## src/rtl/lfsr_pkg.sv

```systemverilog
// Shared types and constants for the LFSR generator family.
// Latency: n/a (declarations only).
// Backpressure: n/a.
package lfsr_pkg;

    typedef enum logic [0:0] {
        LFSR_FIB    = 1'b0,
        LFSR_GALOIS = 1'b1
    } lfsr_mode_e;

    // Maximal-length feedback masks, bit i set = state[i] in feedback.
    // Index is the state width.
    localparam logic [31:0] LFSR_MAX_TAPS [3:32] = '{
        32'h0000_0006, 32'h0000_000C, 32'h0000_0014, 32'h0000_0030,
        32'h0000_0060, 32'h0000_00B8, 32'h0000_0110, 32'h0000_0240,
        32'h0000_0500, 32'h0000_0829, 32'h0000_100D, 32'h0000_2015,
        32'h0000_6000, 32'h0000_D008, 32'h0001_2000, 32'h0002_0400,
        32'h0004_0023, 32'h0009_0000, 32'h0014_0000, 32'h0030_0000,
        32'h0042_0000, 32'h00E1_0000, 32'h0120_0000, 32'h0200_0023,
        32'h0400_0013, 32'h0900_0000, 32'h1400_0000, 32'h2000_0029,
        32'h4800_0000, 32'h8020_0003
    };

    // Longest possible sequence for a given state width.
    function automatic logic [32:0] lfsr_period_max(input int unsigned width);
        return (33'd1 << width) - 33'd1;
    endfunction

endpackage

```

## src/rtl/lfsr_next.sv

```systemverilog
// Combinational LFSR next-state, Fibonacci or Galois form.
// Latency: 0 cycles (pure combinational).
// Backpressure: none; caller decides when to register the result.
// Ports: state (current LFSR state), next_state (state after one step).
module lfsr_next
    import lfsr_pkg::*;
#(
    parameter int               WIDTH = 4,
    parameter logic [WIDTH-1:0] TAPS  = 4'hC,
    parameter lfsr_mode_e       MODE  = LFSR_FIB
) (
    input  logic [WIDTH-1:0] state,
    output logic [WIDTH-1:0] next_state
);

    generate
        if (MODE == LFSR_FIB) begin : g_fib
            // Shift up, parity of tapped bits enters at bit 0.
            always_comb begin
                next_state = {state[WIDTH-2:0], ^(state & TAPS)};
            end
        end else begin : g_galois
            // Shift up; when the top bit falls out, fold the polynomial back in.
            always_comb begin
                next_state = {state[WIDTH-2:0], 1'b0};
                if (state[WIDTH-1]) begin
                    next_state = next_state ^ {TAPS[WIDTH-2:0], 1'b1};
                end
            end
        end
    endgenerate

endmodule

```

## src/rtl/lfsr_stream.sv

```systemverilog
// LFSR word stream with seed load, all-zero lock-up recovery and period measurement.
// Latency: 1 cycle from accepted word to next state; all outputs registered.
// Backpressure: data_out and state hold while out_valid & ~out_ready.
// Ports: clk, reset (sync active-low), enable, load, seed_in, out_ready in;
//        out_valid, data_out, wrap, lockup, period_out out.
module lfsr_stream
    import lfsr_pkg::*;
#(
    parameter int               WIDTH = 4,
    parameter logic [WIDTH-1:0] TAPS  = 4'hC,
    parameter logic [WIDTH-1:0] SEED  = 4'hF,
    parameter lfsr_mode_e       MODE  = LFSR_FIB
) (
    input  logic             clk,
    input  logic             reset,
    input  logic             enable,
    input  logic             load,
    input  logic [WIDTH-1:0] seed_in,
    input  logic             out_ready,
    output logic             out_valid,
    output logic [WIDTH-1:0] data_out,
    output logic             wrap,
    output logic             lockup,
    output logic [WIDTH-1:0] period_out
);

    logic [WIDTH-1:0] state;
    logic [WIDTH-1:0] ref_seed;
    logic [WIDTH-1:0] cnt;
    logic [WIDTH-1:0] step;
    logic [WIDTH-1:0] load_val;
    logic             advance;

    lfsr_next #(
        .WIDTH (WIDTH),
        .TAPS  (TAPS),
        .MODE  (MODE)
    ) u_next (
        .state      (state),
        .next_state (step)
    );

    assign advance  = enable & out_valid & out_ready;
    // A zero seed would lock the register forever; substitute the reset seed.
    assign load_val = (seed_in == '0) ? SEED : seed_in;
    assign data_out = state;

    always_ff @(posedge clk) begin
        if (!reset) begin
            state      <= SEED;
            ref_seed   <= SEED;
            cnt        <= '0;
            period_out <= '0;
            out_valid  <= 1'b0;
            wrap       <= 1'b0;
            lockup     <= 1'b0;
        end else begin
            out_valid <= enable & ~load;
            wrap      <= 1'b0;
            if (load) begin
                state    <= load_val;
                ref_seed <= load_val;
                cnt      <= '0;
                if (seed_in == '0) begin
                    lockup <= 1'b1;
                end
            end else if (advance) begin
                if (state == '0) begin
                    // Only reachable through an upset; restart from the reset seed.
                    state  <= SEED;
                    cnt    <= '0;
                    lockup <= 1'b1;
                end else begin
                    state <= step;
                    if (step == ref_seed) begin
                        wrap       <= 1'b1;
                        period_out <= cnt + 1'b1;
                        cnt        <= '0;
                    end else begin
                        cnt <= cnt + 1'b1;
                    end
                end
            end
        end
    end

endmodule

```

## config.mk

```make
export PLATFORM = asap7
export DESIGN_NAME = lfsr_stream
export DESIGN_NICKNAME = d
export VERILOG_FILES = /design/src/rtl/lfsr_pkg.sv /design/src/rtl/lfsr_next.sv /design/src/rtl/lfsr_stream.sv
export SDC_FILE = /design/constraint.sdc
export NUM_CORES = 1
export LEC_CHECK = 0
export ABC_AREA = 1
export BUFFER_PORTS_ARGS = -buffer_cell BUFx2_ASAP7_75t_R
export CORE_ASPECT_RATIO = 1.4
export CORE_MARGIN = 1
export CORE_UTILIZATION = 24
export CORNER = TC
export CTS_BUF_LIST = BUFx8_ASAP7_75t_R
export DETAILED_ROUTE_END_ITERATION = 10
export HOLD_SLACK_MARGIN = 6.0
export MAX_ROUTING_LAYER = M5
export PLACE_DENSITY = 0.52
export SLEW_MARGIN = 20
export SYNTH_ARGS = -nofsm -noshare
export SYNTH_HDL_FRONTEND = slang
export SYNTH_SLANG_ARGS = --single-unit
export TNS_END_PERCENT = 100
```

## constraint.sdc

```tcl
# times in ps, capacitances in fF
create_clock -name clk -period 250 [get_ports clk]
set_input_delay 0 -clock clk [delete_from_list [all_inputs] [get_ports clk]]
set_output_delay 0 -clock clk [all_outputs]
set_load 0.5 [all_outputs]
```

=== Word-level counts from Yosys, hierarchy flattened ===
Index checks and enable logic that the tools add are counted.

* Multiplexer cells: 11
* Shift operators: 0
* Equal/unequal tests: 2
* Multiply operators: 0
* $add $sub $neg: 1
* Reduce and logical (&&, ||, !) cells: 9
* Magnitude comparators: 0
* Bitwise operators: 7
* Divide/modulo/power cells: 0

{| class="wikitable"
|+ Operators with widths
! cell !! count
|-
| $mux 4 || 6
|-
| $logic_not 4->1 || 2
|-
| $mux 1 || 5
|-
| $add 4x1->4 const B || 1
|-
| $eq 4x4->1 || 1
|-
| $not 1->1 || 4
|-
| $reduce_and 4->1 || 1
|-
| $reduce_bool 2->1 || 2
|-
| $reduce_or 4->1 || 1
|-
| $reduce_xor 4->1 || 1
|-
| $and 1x1->1 || 3
|-
| $reduce_and 3->1 || 1
|-
| $ne 2x1->1 const B || 1
|-
| $reduce_or 2->1 || 1
|}

* Memory bits (read-only): 0
* Register bits after elaboration: 19
* Bits of input ports: 9
* Output and inout bits: 11
* Memories kept: 0
* RAM bits: 0
* Bits in latches: 0

=== Logic depth before layout (Yosys ltp) ===
Gate-level depths: netlist of the first run.

* Depth after elaboration: 4
* Depth in mapped cells: 8

=== Cells and area by module ===
Synthesis of the first run repeated with hierarchy kept, for this count alone.

* Cell total of the unflattened synthesis: 131
* Area, all modules: 17.000 µm²

{| class="wikitable"
|+ By module, submodules not included
! module !! area each (µm²) !! times used !! cells an instance
|-
| lfsr_stream || 16.607 || 1 || 127
|-
| lfsr_next || 0.394 || 1 || 4
|}

=== Worst setup path after synthesis of the first run ===
No wires, ideal clock.

* Kind: reg-to-reg
* From: reg state[2], in the netlist data_out[2]
* To: reg cnt[1]
* Setup time: 21.3 ps
* Period minus slack after synthesis: 216.9 ps
* Setup slack: 33.1 ps
* Required time: 228.7 ps
* Cell stages (with the launch flop): 6
* Data arrival time: 195.5 ps
* Cells stage by stage: DFFHQNx1 XOR2x2 XOR2x1 NAND2x2 NAND3x1 AOI21x1

* Cells in the longest elaborated chain, start to end: 4
* Elaborated cells between the ends (all ways): 5
* Classes of those cells: eq/ne (1); mux (2); reduce/logical (2)

{| class="wikitable"
|+ RTL lines
! what !! RTL line !! text
|-
| from (decl) || lfsr_stream.sv:27 || <nowiki>logic [WIDTH-1:0] state;</nowiki>
|-
| from (signal assigned) || lfsr_stream.sv:61 || <nowiki>state <= load_val;</nowiki>
|-
| from (signal assigned) || lfsr_stream.sv:74 || <nowiki>state <= step;</nowiki>
|-
| $reduce_xor 4->1 || lfsr_next.sv:20 || <nowiki>next_state = {state[WIDTH-2:0], ^(state & TAPS)};</nowiki>
|-
| $eq 4x4->1 || lfsr_stream.sv:75 || <nowiki>if (step == ref_seed) begin</nowiki>
|-
| $mux 4 || lfsr_stream.sv:75 ||
|-
| $mux 4 (*) || lfsr_stream.sv:68 || <nowiki>if (state == '0) begin</nowiki>
|-
| to (signal assigned) || lfsr_stream.sv:80 || <nowiki>cnt <= cnt + 1'b1;</nowiki>
|-
| to (decl) || lfsr_stream.sv:29 || <nowiki>logic [WIDTH-1:0] cnt;</nowiki>
|}

Every way passes the cells marked *; elsewhere a longest branch is shown, timed or not.
A chain may end at the register's enable or synchronous reset.

=== Worst setup path in the final report of the first run ===
Same ends and word-level chain as after synthesis.

==> impl_results.md, run 1 <==
* Outcome: completed
* Post-synth top flop: DFFHQNx1
* Ratio of cells with drive above 1 in the final layout at 39.1%
* DRC errors left at 0
* TritonCTS clock tree: built
* Starting density of the core at 25.0%
* Peak VDD IR at 2390 µV
* Post-DR wirelength/cell at 1.25 µm
* Worst-Skew Late Latency at 45 ps
* Placed cell count at 217
* Die span in y at 12.0 µm
* Power Dens Cells at 9890 mW/mm²
* Via count at 1105
* GP Congestion at 0.525
* Synthesis Warnings at 1
* Max Slew Vio Count at 0
* Ys async rst share at 0%
* Post-synth cell types at 26
* Rows at 36
* Die Area at 110 µm²
* Critical path startpoint category: flip-flop
* Hold path depth at 5
* Drt total wl at 292 µm
* RSZ-0062 raised after global routing: false
* Setup CP Type: reg2reg
* FMAX at 4490 MHz
* Fill cell count at 337
* Max Clock Skew at 1.99 ps
* Final HPWL from detailed placement at 232 µm
* Hold buffer count at cts at 12
* DRT Pass-1 Iters at 2
* Synthesized net count at 137
* Antenna Cells at 0
* Overflow after GRT at 0
* Die X at 9.15 µm
* Req. time, crit path at 282 ps
* Seq cells post-synth at 19
* Port Buffers at 19
* Clock transition at path regs at 15 ps
* H-tree levels at 1
* CTS root buf: BUFx8
* Crit. End Element: flip-flop
* Ports at 20
* Final setup fails at 0
* Vias per cell at 4.74
* Max-cap violations at 0
* Gate count after technology mapping at 128
* Worst Path Max Fanout at 8
* Avg Cell Area, Syn at 0.134 µm²
* Worst-margin pin slew at 60.7 ps
* Setup Fix Bufs, Post-CTS at 0
* Largest net degree at the start of global routing at 12
* First-pass GRT wire length at 494 µm
* Period utilization at 89.1%
* DRT iter0 DRCs at 5
* CTS Buffer Depth at 2
* Setup TNS at 0 ps
* M3 wire len at 156 µm
* CTS Buf Count at 3
* Area grow syn2layout at 26.4%
* Leak pwr at 17.4 nW
* Core Area at 68.8 µm²
* Sequential area share after synthesis at 32.2%
* Cts repair resizes at 0
* Worst EP arrival at 255 ps
* M4 WL at 17 µm
* Fin nets at 171
* Total track usage at 4.57%
* Minimum clock period at 223 ps
* Final Non-Filler Cells at 233
* WL M2 at 104 µm
* Final-report hold violation count at 0
* Synth Cell Area at 17.2 µm²
* Hold Path Class: in2reg
* Routed Antenna Nets at 0
* CTS sink count at 19
* Number of global-route vias before repair at 1125
* Register-to-Register Path Depth at 5
* Max_slew headroom at 81.0%
==> state kept, by name, indices dropped and copies added, names as in the netlist <==
signal,count
wrap,1
data_out,4
lockup,1
period_out,4
out_valid,1
cnt,4
ref_seed,4
==> cell families after synthesis <==
group / Yosys count / synth area share, %
AO/OA/AOI/OAI: 27 / 17.3
XOR/XNOR: 12 / 11.4
buffers and inverters: 26 / 9.75
flip-flops: 19 / 32.2
AND/OR/NAND/NOR: 44 / 29.3
==> area by class of cell <==
cell class              count  area [µm²]  share of cell area [%]
multi-input cells          83        9.97                    45.9
well taps                  72        2.10                    9.66
clock buffers               3       0.525                    2.42
clock inverters             1      0.0583                   0.268
flip-flops and latches     19        5.54                    25.5
inverters                  22        1.09                    5.03
repair buffers             33        2.43                    11.2
==> Yosys cell counts, types with 2 or more instances <==
cell type,number,area (µm²)
AND3x1,5,0.437
AO21x1,4,0.350
AOI21x1,9,1.05
BUFx2,2,0.146
DFFHQNx1,19,5.54
INVx1,18,0.787
INVx4,2,0.175
NAND2x1,11,0.962
NAND3x1,9,1.44
NOR2x1,7,0.612
NOR2x2,3,0.437
OA21x2,4,0.408
OAI21x1,10,1.17
OR2x2,2,0.175
OR3x1,3,0.262
XNOR2x2,3,0.481
XOR2x1,2,0.350
XOR2x2,7,1.12
==> worst max-delay path, cell delays in order (launching register included) <==
cell      delay, ps
DFFHQNx1         71
XOR2x2           43
XOR2x1           30
NAND2x2          34
NAND3x1          16
AOI21x1          14
==> placed cells by master (no fill, tap or decap), types with 4 or more instances in the layout <==
cell	count
AND3x1	5
AO21x1	4
AOI21x1	9
BUFx2	31
DFFHQNx1	19
INVx1	18
NAND2x1	11
NAND3x1	9
NOR2x1	7
OA21x2	4
OAI21x1	10
XOR2x2	7
==> path summary, 6_finish.rpt <==
check / startpoint / endpoint / slack [ps]
max reg2reg: data_out[2] / cnt[1] / 27
min reg2reg: ref_seed[2] / ref_seed[2] / 62
max: data_out[2] / cnt[1] / 27
min: seed_in[3] / data_out[3] / 11
==> through the flow <==
step / worst slack, ps / hold slack [ps] / util (%) / instance area (µm²) / total power, mW
after floorplan: 33.1 / 2.57 / - / 17.2 / 0.134
after global placement: 24.0 / 26.6 / 29.5 / 20.3 / 0.142
after detailed placement: 22.9 / 27.3 / 29.5 / 20.3 / 0.141
after CTS: 28.0 / 11.4 / 31.6 / 21.7 / 0.216
after global routing: 20.2 / 12.8 / 31.6 / 21.7 / 0.222
final: 27.2 / 11.1 / 31.6 / 21.7 / 0.215
==> routing by layer <==
| layer | global-route usage [%] | up-vias | share of wire, % |
|---|---|---|---|
| M3 | 7.62 | 43 | 53 |
| M7 | - | - | 0 |
| M5 | 1.99 | 0 | 4.5 |
| M2 | 6.54 | 584 | 36 |
| M6 | - | 0 | 0 |
| M4 | 0.873 | 10 | 5.8 |
| M1 | - | 468 | - |
==> power breakdown <==
| group | switching, mW | internal [mW] | leakage, nW |
|---|---|---|---|
| logic | 0.0238 | 0.0199 | 12.5 |
| clock network | 0.0315 | 0.0419 | 0.767 |
| registers | 0.00409 | 0.0935 | 4.19 |
Power figures use the tool's default switching activity.
==> inputs of run 2 (changes only) <==
--- a/config.mk
+++ b/config.mk
@@ -5,7 +5,6 @@
 export SDC_FILE = /design/constraint.sdc
 export NUM_CORES = 1
 export LEC_CHECK = 0
-export ABC_AREA = 1
 export BUFFER_PORTS_ARGS = -buffer_cell BUFx2_ASAP7_75t_R
 export CORE_ASPECT_RATIO = 1.4
 export CORE_MARGIN = 1
@@ -15,7 +14,7 @@
 export DETAILED_ROUTE_END_ITERATION = 10
 export HOLD_SLACK_MARGIN = 6.0
 export MAX_ROUTING_LAYER = M5
-export PLACE_DENSITY = 0.52
+export PLACE_DENSITY = 0.53
 export SLEW_MARGIN = 20
 export SYNTH_ARGS = -nofsm -noshare
 export SYNTH_HDL_FRONTEND = slang
==> run 2 against run 1 <==
The flow now finishes with violations (negative setup slack); fmax shrank 14%; core utilization grew 4.0 points; final area shrank 6.3%; sequential power shrank 2%; largest power group unchanged.
==> impl_results.md, run 2 <==
* Outcome: finished with violations
* Failing checks: negative setup slack
* Die Area at 93.6 µm²
* Vias per cell at 4.97
* Rows at 33
* Peak VDD IR at 2110 µV
* Power Dens Cells at 10100 mW/mm²
* Routed Antenna Nets at 0
* Fin nets at 173
* Post-synth top flop: DFFHQNx1
* Antenna Cells at 0
* Final Non-Filler Cells at 229
* Worst EP arrival at 298 ps
* Number of global-route vias before repair at 1203
* RSZ-0062 raised after global routing: true
* DRC errors left at 0
* Largest net degree at the start of global routing at 14
* Final HPWL from detailed placement at 229 µm
* Seq cells post-synth at 19
* M3 wire len at 162 µm
* Final WS setup at -7.58 ps
* Area leader, netlist: DFFHQNx1
* Area grow syn2layout at 44.8%
* Synthesis Warnings at 1
* Crit. End Element: flip-flop
* Port Buffers at 19
* Fill cell count at 303
* Crit path largest cell delay at 65 ps
* Drt total wl at 298 µm
* Worst hold path startpoint: load
* Hold path depth at 4
* Worst Path Max Fanout at 5
* CTS sink count at 19
* GP Congestion at 0.525
* First-pass GRT wire length at 497 µm
* CP Cell Sequence: XOR2x2 -> OR3x1 -> OR5x1 -> OR2x2 -> OA211x2
* TritonCTS clock tree: built
* Die span in y at 11.1 µm
* Starting density of the core at 24.5%
* Max Slew Vio Count at 0
* Post-synth cell types at 24
* Period utilization at 103%
* Worst-Skew Late Latency at 44 ps
* Synth top area share at 39.4%
* FMAX at 3880 MHz
* Commonest cells in the netlist: DFFHQNx1, INVx1, AND3x1
* Total power at 0.205 mW
* H-tree levels at 1
* Ports at 20
* Via count at 1138
* Most common cell in the netlist: DFFHQNx1
* Hold Path Class: in2reg
* Pre-CTS WS at -12.1 ps
* Final setup fails at 4
* CTS root buf: BUFx8
* Most common cell after layout, fill and taps aside: BUFx2
* Core Area at 57.3 µm²
* Req. time, crit path at 290 ps
* WL M2 at 106 µm
* CTS Buffer Depth at 2
* Max_slew headroom at 81.8%
* Sequential area share after synthesis at 39.4%
* Post-DR wirelength/cell at 1.30 µm
* Overflow after GRT at 0
* Setup CP Type: reg2reg
* Largest cells by area after synthesis: DFFHQNx1, XOR2x2, AND3x1, INVx1, AND2x2
* Minimum clock period at 258 ps
* CTS Buf Count at 3
* Synth Cell Area at 14.1 µm²
* Worst-margin pin slew at 58.4 ps
* Slowest CP cell: DFFHQNx1
* DRT iter0 DRCs at 15
* Ys async rst share at 0%
* Dpl cell area at 18.3 µm²
* Leak pwr at 18.7 nW
* Hold EP: ref_seed[3]
* M4 WL at 22 µm
* Final hold slack at 11.1 ps
* Max Clock Skew at 1.54 ps
* Synthesized net count at 120
* Avg Cell Area, Syn at 0.127 µm²
* Critical path startpoint category: flip-flop
* Final core occ at 35.5%
* Ratio of cells with drive above 1 in the final layout at 49.1%
* Worst r2r src: data_out[2]
* Setup TNS at -28.3 ps
* Die X at 8.47 µm
* Max-cap violations at 0
* Final-report hold violation count at 0
* Fin area at 20.4 µm²
* Placed cell count at 206
* Register-to-Register Path Depth at 5
* Clock transition at path regs at 15 ps
* Critical R2R Capture: period_out[0]
* Gate count after technology mapping at 111
* R2R setup slack at -8 ps
* Most frequent cells in the layout: BUFx2, INVx1, DFFHQNx1, BUFx3, AND3x1
* DRT Pass-1 Iters at 3
* Total track usage at 5.56%
==> run 2: final cells by class <==
| class | instances | area (µm²) | area share, % |
|---|---|---|---|
| Tap cell | 66 | 1.92 | 9.46 |
| Clock buffer | 3 | 0.525 | 2.58 |
| Multi-Input combinational cell | 71 | 7.58 | 37.2 |
| Timing Repair Buffer | 50 | 3.89 | 19.1 |
| Clock inverter | 1 | 0.0437 | 0.215 |
| Sequential cell | 19 | 5.54 | 27.2 |
| Inverter | 19 | 0.846 | 4.15 |
==> run 2: per-layer routing <==
| layer | up-vias | global-route usage, % | share of wire [%] |
|---|---|---|---|
| M2 | 602 | 7.84 | 36 |
| M4 | 8 | 1.56 | 7.4 |
| M5 | 0 | 1.14 | 1.7 |
| M1 | 475 | - | - |
| M3 | 53 | 9.89 | 54 |
| M6 | 0 | - | 0 |
| M7 | - | - | 0 |
==> run 2: worst max-delay path by stage <==
stage / start / to / slack [ps]
CTS: data_out[2] / period_out[2] / -6
global placement: data_out[2] / period_out[1] / -7
finish: data_out[2] / period_out[0] / -8
global route: data_out[2] / period_out[2] / -12
floorplan: data_out[2] / period_out[0] / -13
detailed placement: data_out[2] / period_out[0] / -12
==> run 2: worst max-delay path: cells and delay by family, from the launching register on <==
family / cells / cell delay [ps]
AOI/OAI and AO/OA: 1 / 34
DFF: 1 / 65
and+or+nand+nor: 3 / 118
xor gates and xnor gates: 1 / 36
==> run 2: where the power goes <==
| part | leakage (nW) | total [mW] | switching (mW) | internal (mW) |
|---|---|---|---|---|
| clock | 0.742 | 0.0716 | 0.0299 | 0.0416 |
| combinational | 13.8 | 0.0376 | 0.0165 | 0.0211 |
| sequential | 4.19 | 0.0959 | 0.00246 | 0.0935 |
==> run 2: repair_timing <==
item / CTS / global route
setup buffers: 3 / 2
endpoints found under the setup margin: 4 / 7
gates resized for setup: 0 / 1
pin swaps: 4 / 3
hold buffers: 14 / 0
endpoints found under the hold margin: 9 / 0
==> run 2: cell families after synthesis <==
| group | share of synthesized area [%] |
|---|---|
| buffers and inverters | 7.05 |
| AOI/OAI and AO/OA | 19.4 |
| xor gates and xnor gates | 8.09 |
| and+or+nand+nor | 26.0 |
| DFF | 39.4 |
==> inputs of run 3 (changes only) <==
--- a/config.mk
+++ b/config.mk
@@ -6,6 +6,8 @@
 export NUM_CORES = 1
 export LEC_CHECK = 0
 export BUFFER_PORTS_ARGS = -buffer_cell BUFx2_ASAP7_75t_R
+export CELL_PAD_IN_SITES_DETAIL_PLACEMENT = 2
+export CELL_PAD_IN_SITES_GLOBAL_PLACEMENT = 2
 export CORE_ASPECT_RATIO = 1.4
 export CORE_MARGIN = 1
 export CORE_UTILIZATION = 24
@@ -14,7 +16,7 @@
 export DETAILED_ROUTE_END_ITERATION = 10
 export HOLD_SLACK_MARGIN = 6.0
 export MAX_ROUTING_LAYER = M5
-export PLACE_DENSITY = 0.53
+export PLACE_DENSITY = 0.69
 export SLEW_MARGIN = 20
 export SYNTH_ARGS = -nofsm -noshare
 export SYNTH_HDL_FRONTEND = slang
==> run 3 against run 2 <==
The flow still finishes with violations (negative setup slack); combinational power down 2%; via count down 1.1%; global-route usage up 0.62 points; routed wire length up 14%; hold slack worse by 4.2 ps; highest routed layer unchanged.
==> impl_results.md, run 3 (synthesized netlist as in run 2, its figures left out) <==
* Outcome: finished with violations
* Failing checks: negative setup slack
* Leak pwr at 18.1 nW
* Via count at 1125
* Number of global-route vias before repair at 1228
* Crit path largest cell delay at 67 ps
* Multi-input gate area at 7.52 µm²
* DRT iter0 DRCs at 42
* Fin area at 20.0 µm²
* First-pass GRT wire length at 544 µm
* Fill cell count at 365
* Pre-CTS WS at -4.92 ps
* Total track usage at 6.18%
* Post-DR wirelength/cell at 1.50 µm
* Worst EP arrival at 296 ps
* Final core occ at 35.0%
* Antenna Cells at 0
* Worst path bufs/invs at 1
* Die Area at 93.6 µm²
* CTS root buf: BUFx8
* Starting density of the core at 24.5%
* Most common cell after layout, fill and taps aside: BUFx2
* Crit. End Element: flip-flop
* CTS sink count at 19
* RSZ-0062 raised after global routing: true
* Critical path startpoint category: flip-flop
* Clock transition at path regs at 15 ps
* Ports at 20
* Port Buffers at 19
* Ratio of cells with drive above 1 in the final layout at 47.5%
* Die X at 8.47 µm
* Setup Fix Bufs, Post-CTS at 0
* TritonCTS clock tree: built
* Most frequent cells in the layout: BUFx2, INVx1, DFFHQNx1, BUFx3, AND3x1
* Minimum clock period at 255 ps
* Drt total wl at 339 µm
* Final setup fails at 4
* Hold Path Class: in2reg
* Routed Antenna Nets at 0
* DRC errors left at 0
* Setup CP Type: reg2reg
* Fin nets at 170
* Max_slew headroom at 83.7%
* CTS Buffer Depth at 2
* Worst-Skew Late Latency at 45 ps
* Vias per cell at 4.98
* CTS Buf Count at 3
* FF/Latch Area at 5.54 µm²
* Final WS setup at -4.89 ps
* CP Cell Sequence: XNOR2x1 -> XOR2x2 -> OR5x1 -> BUFx3 -> AND3x1 -> AO21x1
* Cts repair resizes at 0
* Dpl cell area at 18.4 µm²
* Peak VDD IR at 2220 µV
* Rows at 33
* FMAX at 3920 MHz
* Max Slew Vio Count at 0
* Worst Path Max Fanout at 4
* Worst path top cell family by delay: simple AND/OR/NAND/NOR gates
* H-tree levels at 1
* Slowest CP cell: DFFHQNx1
* Max Clock Skew at 1.58 ps
* Largest net degree at the start of global routing at 14
* Power Dens Cells at 10300 mW/mm²
* Final-report hold violation count at 0
* Max-cap violations at 0
* DRT Pass-1 Iters at 2
* Core Area at 57.3 µm²
* GP Congestion at 0.513
* Final HPWL from detailed placement at 260 µm
* Worst-margin pin slew at 52.3 ps
* Die span in y at 11.1 µm
* Area grow syn2layout at 42.4%
* Req. time, crit path at 291 ps
* Period utilization at 102%
* Overflow after GRT at 0
run 3: changes by cell type in the layout (fill, tap and decap cells not counted), sizes merged:
| cell | delta |
|---|---|
| BUF | -3 |
run 3: final timing paths:
check,start,end,slack [ps],cells after the start
setup reg to reg,data_out[2],period_out[2],-5,6
hold reg to reg,ref_seed[1],ref_seed[1],55,1
hold / removal,seed_in[0],lockup,7,4
setup / recovery,data_out[2],period_out[2],-5,6
run 3: layout make-up:
type / instances / area share [%]
clock buffers: 3 / 2.62
clock inverters: 1 / 0.219
inverters: 19 / 4.22
multi-input cells: 71 / 37.6
flip-flops and latches: 19 / 27.7
well taps: 66 / 9.61
repair buffers: 47 / 18.1
run 3: timing repair:
item	4_1_cts	5_1_grt
endpoints found under the setup margin	4	7
pin swaps	2	4
gates cloned	0	0
hold endpoints to repair	11	0
hold buffers	15	0
run 3: layer usage:
metal | routed length, µm | global-route usage [%] | share of wire [%]
M2 | 131 | 8.70 | 39
M3 | 186 | 11.3 | 55
M4 | 16 | 1.33 | 4.7
M5 | 6 | 1.32 | 1.8
M6 | 0 | - | 0
M7 | 0 | - | 0
run 3: through the flow:
step           setup TNS [ps]  total power [mW]  hold slack [ps]  instances
3_3_place_gp                0             0.132             24.4        207
6_report                -11.0             0.205             6.89        226
5_1_grt                 -49.4             0.210             8.88        226
4_1_cts                 -18.7             0.206             6.78        226
3_5_place_dp            -22.4             0.132             24.3        207
2_1_floorplan           -32.6             0.120             2.57        111
run 3: report_power, final:
| group | switching [mW] | internal [mW] | total [mW] |
|---|---|---|---|
| logic | 0.0161 | 0.0209 | 0.0370 |
| clock network | 0.0305 | 0.0416 | 0.0721 |
| registers | 0.00276 | 0.0934 | 0.0962 |
run 3: worst min-delay path, cell delays in order:
cell	delay (ps)
BUFx2	15
OR3x1	17
AND3x1	24
NOR2x1	9
